<file path="config.mk">
export PLATFORM = asap7
export DESIGN_NAME = control_sequencer
export DESIGN_NICKNAME = d
export VERILOG_FILES = /design/src/rtl/control_sequencer.sv
export SDC_FILE = /design/constraint.sdc
export NUM_CORES = 1
export LEC_CHECK = 0
export ABC_AREA = 1
export ABC_CLOCK_PERIOD_IN_PS = 195
export BUFFER_PORTS_ARGS = -buffer_cell BUFx2_ASAP7_75t_R
export CORE_MARGIN = 2
export CORE_UTILIZATION = 40
export CORNER = TC
export DETAILED_ROUTE_END_ITERATION = 6
export GPL_TIMING_DRIVEN = 1
export PLACE_DENSITY_LB_ADDON = 0.12
export SYNTH_ARGS = -nofsm -noshare
export SYNTH_HDL_FRONTEND = slang
export SYNTH_SLANG_ARGS = --single-unit
</file>
<file path="constraint.sdc">
# times in ps, capacitances in fF
create_clock -name CLOCK -period 195 [get_ports CLOCK]
set_input_delay 9.75 -clock CLOCK [delete_from_list [all_inputs] [get_ports CLOCK]]
set_output_delay 9.75 -clock CLOCK [all_outputs]
set_load 2 [all_outputs]
</file>
<file path="src/rtl/control_sequencer.sv">
// Microcoded-style control sequencer for a small accumulator CPU: walks the
// fetch/decode/execute states and decodes every datapath strobe from them.
module control_sequencer #(
    parameter int BUS_WIDTH    = 16,
    parameter int OPCODE_WIDTH = 4
) (
    input  logic                 CLOCK,
    input  logic                 RESET,
    input  logic [BUS_WIDTH-1:0] INSTRUCTION,
    input  logic                 MEM_READY,
    input  logic                 CARRY_IN,
    input  logic                 ZERO_IN,
    output logic                 PC_ENABLE,
    output logic                 PC_LOAD,
    output logic                 PC_COUNT,
    output logic                 MAR_LOAD,
    output logic                 MEM_ENABLE,
    output logic                 MEM_LOAD,
    output logic                 IR_LOAD,
    output logic                 IR_ENABLE,
    output logic                 A_LOAD,
    output logic                 A_ENABLE,
    output logic                 B_LOAD,
    output logic                 ALU_ENABLE,
    output logic                 ALU_SUB,
    output logic                 OUT_LOAD,
    output logic [2:0]           STEP,
    output logic                 HALTED,
    output logic                 FLAG_C,
    output logic                 FLAG_Z
);

    typedef enum logic [2:0] {
        FETCH_ADDR = 3'd0,
        FETCH_MEM  = 3'd1,
        DECODE     = 3'd2,
        EXEC_ADDR  = 3'd3,
        EXEC_MEM   = 3'd4,
        EXEC_ALU   = 3'd5,
        HALT       = 3'd7
    } state_t;

    typedef enum logic [3:0] {
        OP_NOP = 4'h0,
        OP_LDA = 4'h1,
        OP_ADD = 4'h2,
        OP_SUB = 4'h3,
        OP_STA = 4'h4,
        OP_LDI = 4'h5,
        OP_JMP = 4'h6,
        OP_JC  = 4'h7,
        OP_JZ  = 4'h8,
        OP_OUT = 4'hE,
        OP_HLT = 4'hF
    } op_t;

    state_t                  state;
    state_t                  next_state;
    op_t                     op;
    logic [OPCODE_WIDTH-1:0] opcode;
    logic                    flag_c;
    logic                    flag_z;

    logic pc_enable, pc_load, pc_count, mar_load, mem_enable, mem_load;
    logic ir_load, ir_enable, a_load, a_enable, b_load;
    logic alu_enable, alu_sub, out_load;

    // The operand field goes straight from the instruction register to the bus.
    logic unused_operand;
    assign unused_operand = ^INSTRUCTION[BUS_WIDTH-OPCODE_WIDTH-1:0];

    assign opcode = INSTRUCTION[BUS_WIDTH-1 -: OPCODE_WIDTH];

    always_comb begin
        op = OP_NOP;
        case (opcode)
            OPCODE_WIDTH'(4'h1): op = OP_LDA;
            OPCODE_WIDTH'(4'h2): op = OP_ADD;
            OPCODE_WIDTH'(4'h3): op = OP_SUB;
            OPCODE_WIDTH'(4'h4): op = OP_STA;
            OPCODE_WIDTH'(4'h5): op = OP_LDI;
            OPCODE_WIDTH'(4'h6): op = OP_JMP;
            OPCODE_WIDTH'(4'h7): op = OP_JC;
            OPCODE_WIDTH'(4'h8): op = OP_JZ;
            OPCODE_WIDTH'(4'hE): op = OP_OUT;
            OPCODE_WIDTH'(4'hF): op = OP_HLT;
            default:             op = OP_NOP;
        endcase
    end

    always_ff @(posedge CLOCK) begin
        if (RESET) begin
            state  <= FETCH_ADDR;
            flag_c <= 1'b0;
            flag_z <= 1'b0;
        end else begin
            state <= next_state;
            if (state == EXEC_ALU) begin
                flag_c <= CARRY_IN;
                flag_z <= ZERO_IN;
            end
        end
    end

    always_comb begin
        next_state = state;
        pc_enable  = 1'b0;
        pc_load    = 1'b0;
        pc_count   = 1'b0;
        mar_load   = 1'b0;
        mem_enable = 1'b0;
        mem_load   = 1'b0;
        ir_load    = 1'b0;
        ir_enable  = 1'b0;
        a_load     = 1'b0;
        a_enable   = 1'b0;
        b_load     = 1'b0;
        alu_enable = 1'b0;
        alu_sub    = 1'b0;
        out_load   = 1'b0;

        case (state)
            FETCH_ADDR: begin
                pc_enable  = 1'b1;
                mar_load   = 1'b1;
                next_state = FETCH_MEM;
            end
            FETCH_MEM: begin
                mem_enable = 1'b1;
                ir_load    = 1'b1;
                if (MEM_READY) begin
                    pc_count   = 1'b1;
                    next_state = DECODE;
                end
            end
            DECODE: begin
                next_state = FETCH_ADDR;
                case (op)
                    OP_LDI: begin
                        ir_enable = 1'b1;
                        a_load    = 1'b1;
                    end
                    OP_JMP: begin
                        ir_enable = 1'b1;
                        pc_load   = 1'b1;
                    end
                    OP_JC: begin
                        ir_enable = flag_c;
                        pc_load   = flag_c;
                    end
                    OP_JZ: begin
                        ir_enable = flag_z;
                        pc_load   = flag_z;
                    end
                    OP_OUT: begin
                        a_enable = 1'b1;
                        out_load = 1'b1;
                    end
                    OP_HLT:                        next_state = HALT;
                    OP_LDA, OP_ADD, OP_SUB, OP_STA: next_state = EXEC_ADDR;
                    default: ;
                endcase
            end
            EXEC_ADDR: begin
                ir_enable  = 1'b1;
                mar_load   = 1'b1;
                next_state = EXEC_MEM;
            end
            EXEC_MEM: begin
                // Strobes depend only on the opcode so they hold steady while waiting.
                case (op)
                    OP_LDA: begin
                        mem_enable = 1'b1;
                        a_load     = 1'b1;
                    end
                    OP_ADD, OP_SUB: begin
                        mem_enable = 1'b1;
                        b_load     = 1'b1;
                    end
                    OP_STA: begin
                        a_enable = 1'b1;
                        mem_load = 1'b1;
                    end
                    default: ;
                endcase
                if (MEM_READY) begin
                    if (op == OP_ADD || op == OP_SUB) next_state = EXEC_ALU;
                    else                              next_state = FETCH_ADDR;
                end
            end
            EXEC_ALU: begin
                alu_enable = 1'b1;
                a_load     = 1'b1;
                alu_sub    = (op == OP_SUB);
                next_state = FETCH_ADDR;
            end
            HALT:    next_state = HALT;
            default: next_state = FETCH_ADDR;
        endcase
    end

    // Reset overrides the decode so nothing strobes while it is held.
    assign PC_ENABLE  = pc_enable  & ~RESET;
    assign PC_LOAD    = pc_load    & ~RESET;
    assign PC_COUNT   = pc_count   & ~RESET;
    assign MAR_LOAD   = mar_load   & ~RESET;
    assign MEM_ENABLE = mem_enable & ~RESET;
    assign MEM_LOAD   = mem_load   & ~RESET;
    assign IR_LOAD    = ir_load    & ~RESET;
    assign IR_ENABLE  = ir_enable  & ~RESET;
    assign A_LOAD     = a_load     & ~RESET;
    assign A_ENABLE   = a_enable   & ~RESET;
    assign B_LOAD     = b_load     & ~RESET;
    assign ALU_ENABLE = alu_enable & ~RESET;
    assign ALU_SUB    = alu_sub    & ~RESET;
    assign OUT_LOAD   = out_load   & ~RESET;
    assign HALTED     = (state == HALT) & ~RESET;
    assign STEP       = state;
    assign FLAG_C     = flag_c;
    assign FLAG_Z     = flag_z;

endmodule
</file>
======== Word-level counts from Yosys, hierarchy flattened ========
Memory sizes are Yosys's and may differ from the RTL's.
Index checks and enable logic that the tools add are counted.
word-level totals
  memories kept ........................... 1
  input bits .............................. 21
  output and inout bits ................... 20
  bits in registers ....................... 5
  memory bits (read-only) ................. 64
  word-level logic and storage cells ...... 74
cells by class
  reduce and logical (&&, ||, !) cells .... 8
  bitwise logic cells ..................... 16
  eq/ne operators ......................... 18
  muxes and demuxes ....................... 28
memories
  memory            words  bits a word  read ports  clocked after Yosys merged registers in  wr ports  line  source
  (name not given)  16     4            1           0                                        0         76    case (opcode)
operators by type and width
  kind                                                                    number
  3-bit one-hot mux with 6 select lines                                   1
  1-bit two-way mux                                                       17
  4-bit by 3-bit equality test with 1-bit output (second input constant)  4
  1-bit bitwise AND                                                       15
  4-bit equality test (second input constant)                             3
  3-bit equality test (second input constant)                             3
  3-bit two-way mux                                                       3
  1-bit one-hot mux with 3 select lines                                   3
  4-bit by 2-bit equality test with 1-bit output (second input constant)  2
  3-bit by 2-bit equality test with 1-bit output (second input constant)  2
  1-bit one-hot mux with 2 select lines                                   3
  3-bit one-hot mux with 2 select lines                                   1
  2-bit OR reduction                                                      3
  4-bit by 1-bit equality test with 1-bit output (second input constant)  1
  2-bit != test (second input constant)                                   2
  4-bit OR reduction                                                      1
  3-bit by 1-bit equality test with 1-bit output (second input constant)  1
  3-bit zero test                                                         1
  3-bit OR reduction                                                      1
  2-bit AND reduction                                                     1
  1-bit logical OR                                                        1
  1-bit inverter                                                          1

======== Depth between registers and ports, before layout ========
An unclocked memory read counts as a cell.
  depth in word-level cells ............... 6
  depth in mapped cells ................... 7
  gate-level depth less buffers ........... 7

======== Least setup slack after synthesis ========
Ideal clock, no wire load.
  kind .................................... flip-flop to output port
  start point ............................. register state[2] (netlist: STEP[2])
  end point ............................... output A_LOAD
  arrival ................................. 190.8 ps
  required time ........................... 185.2 ps
  path slack .............................. -5.5 ps
  cell stages (with the launch flop) ...... 6
  path buffers ............................ 0
  cells stage by stage .................... DFFHQNx1 INVx3 NOR2x1 AND3x1 AO21x1 OA21x2
on the way
  cells in the longest elaborated chain, start to end .. 3
  elaborated cells on any way between the ends .. 5
  those cells by class .................... eq/ne: 3; mux: 1; bitwise: 1
ends and longest elaborated chain
  item                                                                                          line  source
  start, declared                                                                               57    state_t state;
  start signal, assigned                                                                        97    state <= next_state;
  3-bit equality test / 3-bit by 2-bit equality test with 1-bit output (equally long branches)  122   case (state)
  1-bit one-hot mux with 3 select lines (*)                                                     122
  1-bit bitwise AND (*)                                                                         211   assign A_LOAD = a_load & ~RESET;
  end, declared                                                                                 21    output logic A_LOAD,
Mark *: on every way between the ends. The rest lies on a longest branch, timed or not.

======== Worst setup path in the final report ========
  start point ............................. register state[0] (netlist: STEP[0])
  end point ............................... output MAR_LOAD
on the way
  cells in the longest elaborated chain, start to end .. 4
  elaborated cells on any way between the ends .. 5
  those cells by class .................... eq/ne: 1; mux: 1; bitwise: 1; reduce/logical: 2
ends and longest elaborated chain
  item                                                                                      line  source
  3-bit by 2-bit equality test with 1-bit output / 3-bit zero test (equally long branches)  122
  2-bit OR reduction (no line) (*)                                                          -
  1-bit two-way mux (*)                                                                     122
  1-bit bitwise AND (*)                                                                     206   assign MAR_LOAD = mar_load & ~RESET;
  end, declared                                                                             16    output logic MAR_LOAD,
Marked as above.

==> summary.md <==
| Metric | Value |
|---|---|
| Status | `finished, violations left` |
| Failing checks | `negative setup slack` |
| Yosys warnings | `1` |
| Wire per inst | `1.52 µm` |
| Startpoint Class | `flop` |
| Top FF cell, synth | `DFFHQNx1` |
| Die ar. | `77.0 µm²` |
| HP Class | `input pin to flop` |
| Pre-antenna DRT Iters | `2` |
| Grt total ovfl | `0` |
| Most used cell, CP | `BUFx3` |
| Worst r2r src | `STEP[1]$_SDFFE_PP0P_` |
| Clock-pin slew on the worst setup and hold paths | `12 ps` |
| Worst Hold Path EP | `STEP[2]$_SDFFE_PP0P_` |
| Fmax | `4200 MHz` |
| Antenna Violating Nets Remaining | `0` |
| Avg Inst Size Synth | `0.107 µm²` |
| CTS Buffer Depth | `2` |
| First-pass GRT wire length | `423 µm` |
| Yosys reg bits | `5` |
| Setup TNS | `-479 ps` |
| Final Setup Violations | `19` |
| RSZ-0062 raised after global routing | `true` |
| Worst-Margin Slew | `85.4 ps` |
| Critical path class | `flop to output port` |
| Worst vdd ir | `10.5 mV` |
| Hold_sp | `MEM_READY` |
| CP Capture Type | `output port` |
| Reg2Reg Depth | `7` |
| Synthesized instance count | `85` |
| Final period util | `122%` |
| Slew Limit Fails | `0` |
| # placed instances | `153` |
| Clock skew | `1.06 ps` |
| TritonCTS buffer count | `3` |
| Dpl ws | `-6.02 ps` |
| IO Count | `41` |
| Vias | `952` |
| Die W | `8.78 µm` |
| CTS tree | `done` |
| GRT Util Overall | `4.31%` |
| WHS | `5.04 ps` |
| CP cell instances | `BUFx6f -> NAND2x2 -> BUFx3 -> NOR2x1 -> AND2x2 -> AO21x1 -> BUFx3` |
| Share of the yosys chip area belonging to registers | `16.0%` |
| Vias in the first global route | `953` |
| Critical-path top delay cell | `DFFHQNx1` |
| I/O Buffers | `28` |
| Share of post-route cells with drive strength above 1 | `63.6%` |
| Max-Cap Viols | `0` |
| Area of the core | `21.6 µm²` |
| Hold Path Cell Cnt | `3` |
| Async S/R FF share, synth | `0%` |
| Leakage | `0.0200 µW` |
| CP required | `185 ps` |
| CTS Root Cell | `BUFx2` |
| Area delta synth->final | `79.2%` |
| DRC | `0` |
| # H-tree levels | `1` |
| N_diodes | `0` |
| Drt via density | `5.47` |
| Drt first-iter violations | `15` |
| CTS sink count | `5` |
| Post-layout min period | `238 ps` |
| Initial core utilization | `42.3%` |
| CP max FO | `6` |
| Cell Area, Synth | `9.13 µm²` |
| Slowest stage delay, CP | `52 ps` |
| Final worst slack | `-43.0 ps` |
| Reg2reg end | `STEP[1]$_SDFFE_PP0P_` |
| Final Hold Fails | `0` |
| Non-filler cells, final | `174` |
| Netlist cell types | `26` |
| WP data arrival | `228 ps` |
| Net Count, Synth | `106` |
| Worst slew margin | `73.3%` |
| DRT Wirelength | `265 µm` |
| Largest net degree at the start of global routing | `12` |
| Worst reg-to-reg setup slack | `-16 ps` |
| Post-DP HPWL | `202 µm` |
| Rows | `17` |
| Clock Latency Late Sink | `36 ps` |
| Layout Nets | `162` |
| Power Total | `341 µW` |
| Power per cell area | `20900 nW/µm²` |
| Die H | `8.78 µm` |
| Gp weighted congestion | `0.535` |
[state kept, by name, summed over array words and instances, names as in the netlist]
name and cells:
FLAG_C 1, FLAG_Z 1, STEP 3
[metal layers]
| metal | GRT usage, % | wire [µm] |
|---|---|---|
| M7 | 0 | 0 |
| M6 | 0 | 0 |
| M5 | 1.50 | 16 |
| M4 | 3.06 | 22 |
| M3 | 9.39 | 134 |
| M2 | 6.98 | 91 |
[power by group]
part	switching, µW	internal (µW)	leakage (µW)	total (µW)
sequential	3.53	42.8	0.00116	46.3
clock	12.7	20.5	0.000273	33.2
combinational	117	145	0.0186	262
total	133	208	0.0200	341
[synthesized netlist by cell type (3+ instances only)]
master    instances  area share [%]
OA21x2            6             6.7
INVx1            13             6.2
AOI21x1           6             7.7
AO21x1            6             5.8
DFFHQNx1          5              16
AND2x2            6             5.8
NOR3x1            3             5.3
NAND2x1           5             4.8
OAI21x1           3             3.8
AND3x1            4             3.8
NOR2x1            9             8.6
[metrics by stage]
stage | cell area, µm² | utilization [%]
after floorplan | 9.30 | -
after global placement | 12.9 | 59.6
after detailed placement | 12.9 | 59.6
after CTS | 15.4 | 71.5
after global routing | 16.4 | 75.9
final | 16.4 | 75.9
[area by class of cell]
cell class                 count  area [µm²]
fill                         126        5.21
inverter                      16       0.875
multi-input combinational     60        7.04
sequential                     5        1.47
clock buffer                   4       0.292
tap                           34       0.991
timing repair buffer          55        5.69
[worst max-delay path by stage]
| stage | from | to | slack, ps |
|---|---|---|---|
| after floorplan | STEP[2]$_SDFFE_PP0P_ | A_LOAD | -0.06 |
| after global placement | STEP[1]$_SDFFE_PP0P_ | STEP[1]$_SDFFE_PP0P_ | -5 |
| after detailed placement | STEP[1]$_SDFFE_PP0P_ | STEP[0]$_SDFFE_PP0P_ | -6 |
| after CTS | STEP[1]$_SDFFE_PP0P_ | A_LOAD | -42 |
| after global routing | STEP[1]$_SDFFE_PP0P_ | MAR_LOAD | -51 |
| final | STEP[0]$_SDFFE_PP0P_ | MAR_LOAD | -43 |
[cells in the final DEF, fill, tap and decap left out, types with 2 or more instances in the layout]
cell type,Yosys,routed
AND4x1,2,2
OAI21x1,3,3
AND2x4,1,2
DFFHQNx1,5,4
AND2x2,6,5
NOR2x2,1,3
AND3x4,1,4
NOR2x1,9,7
NOR3x1,3,2
OR3x1,2,2
NAND2x1,5,4
AO21x1,6,6
AND3x1,4,2
BUFx6f,2,19
OA21x2,6,6
AOI21x1,6,6
BUFx3,2,20
INVx1,13,12
BUFx2,0,20
[cell families after synthesis]
kind of cell | count (synthesis) | share of synthesized area (%)
flops | 5 | 16.0
simple gates | 37 | 41.4
compound gates | 23 | 28.1
buf+inv | 20 | 14.5
[worst max-delay path: cells and delay by family, from the launching register on]
family                 cells  cell delay, ps
AO/OA/AOI/OAI              1              22
AND/OR/NAND/NOR            3              51
buffers and inverters      3              65
flip-flops                 1              52
[timing repair]
action                     in CTS  in global routing
hold endpoints to repair        3                  0
hold buffers                    3                  0
setup endpoints to repair      17                 18
cloned                          0                  0
resized for setup              27                 18
pin swaps                       7                  5
setup buffers                  12                  4
Power figures use the tool's default switching activity.
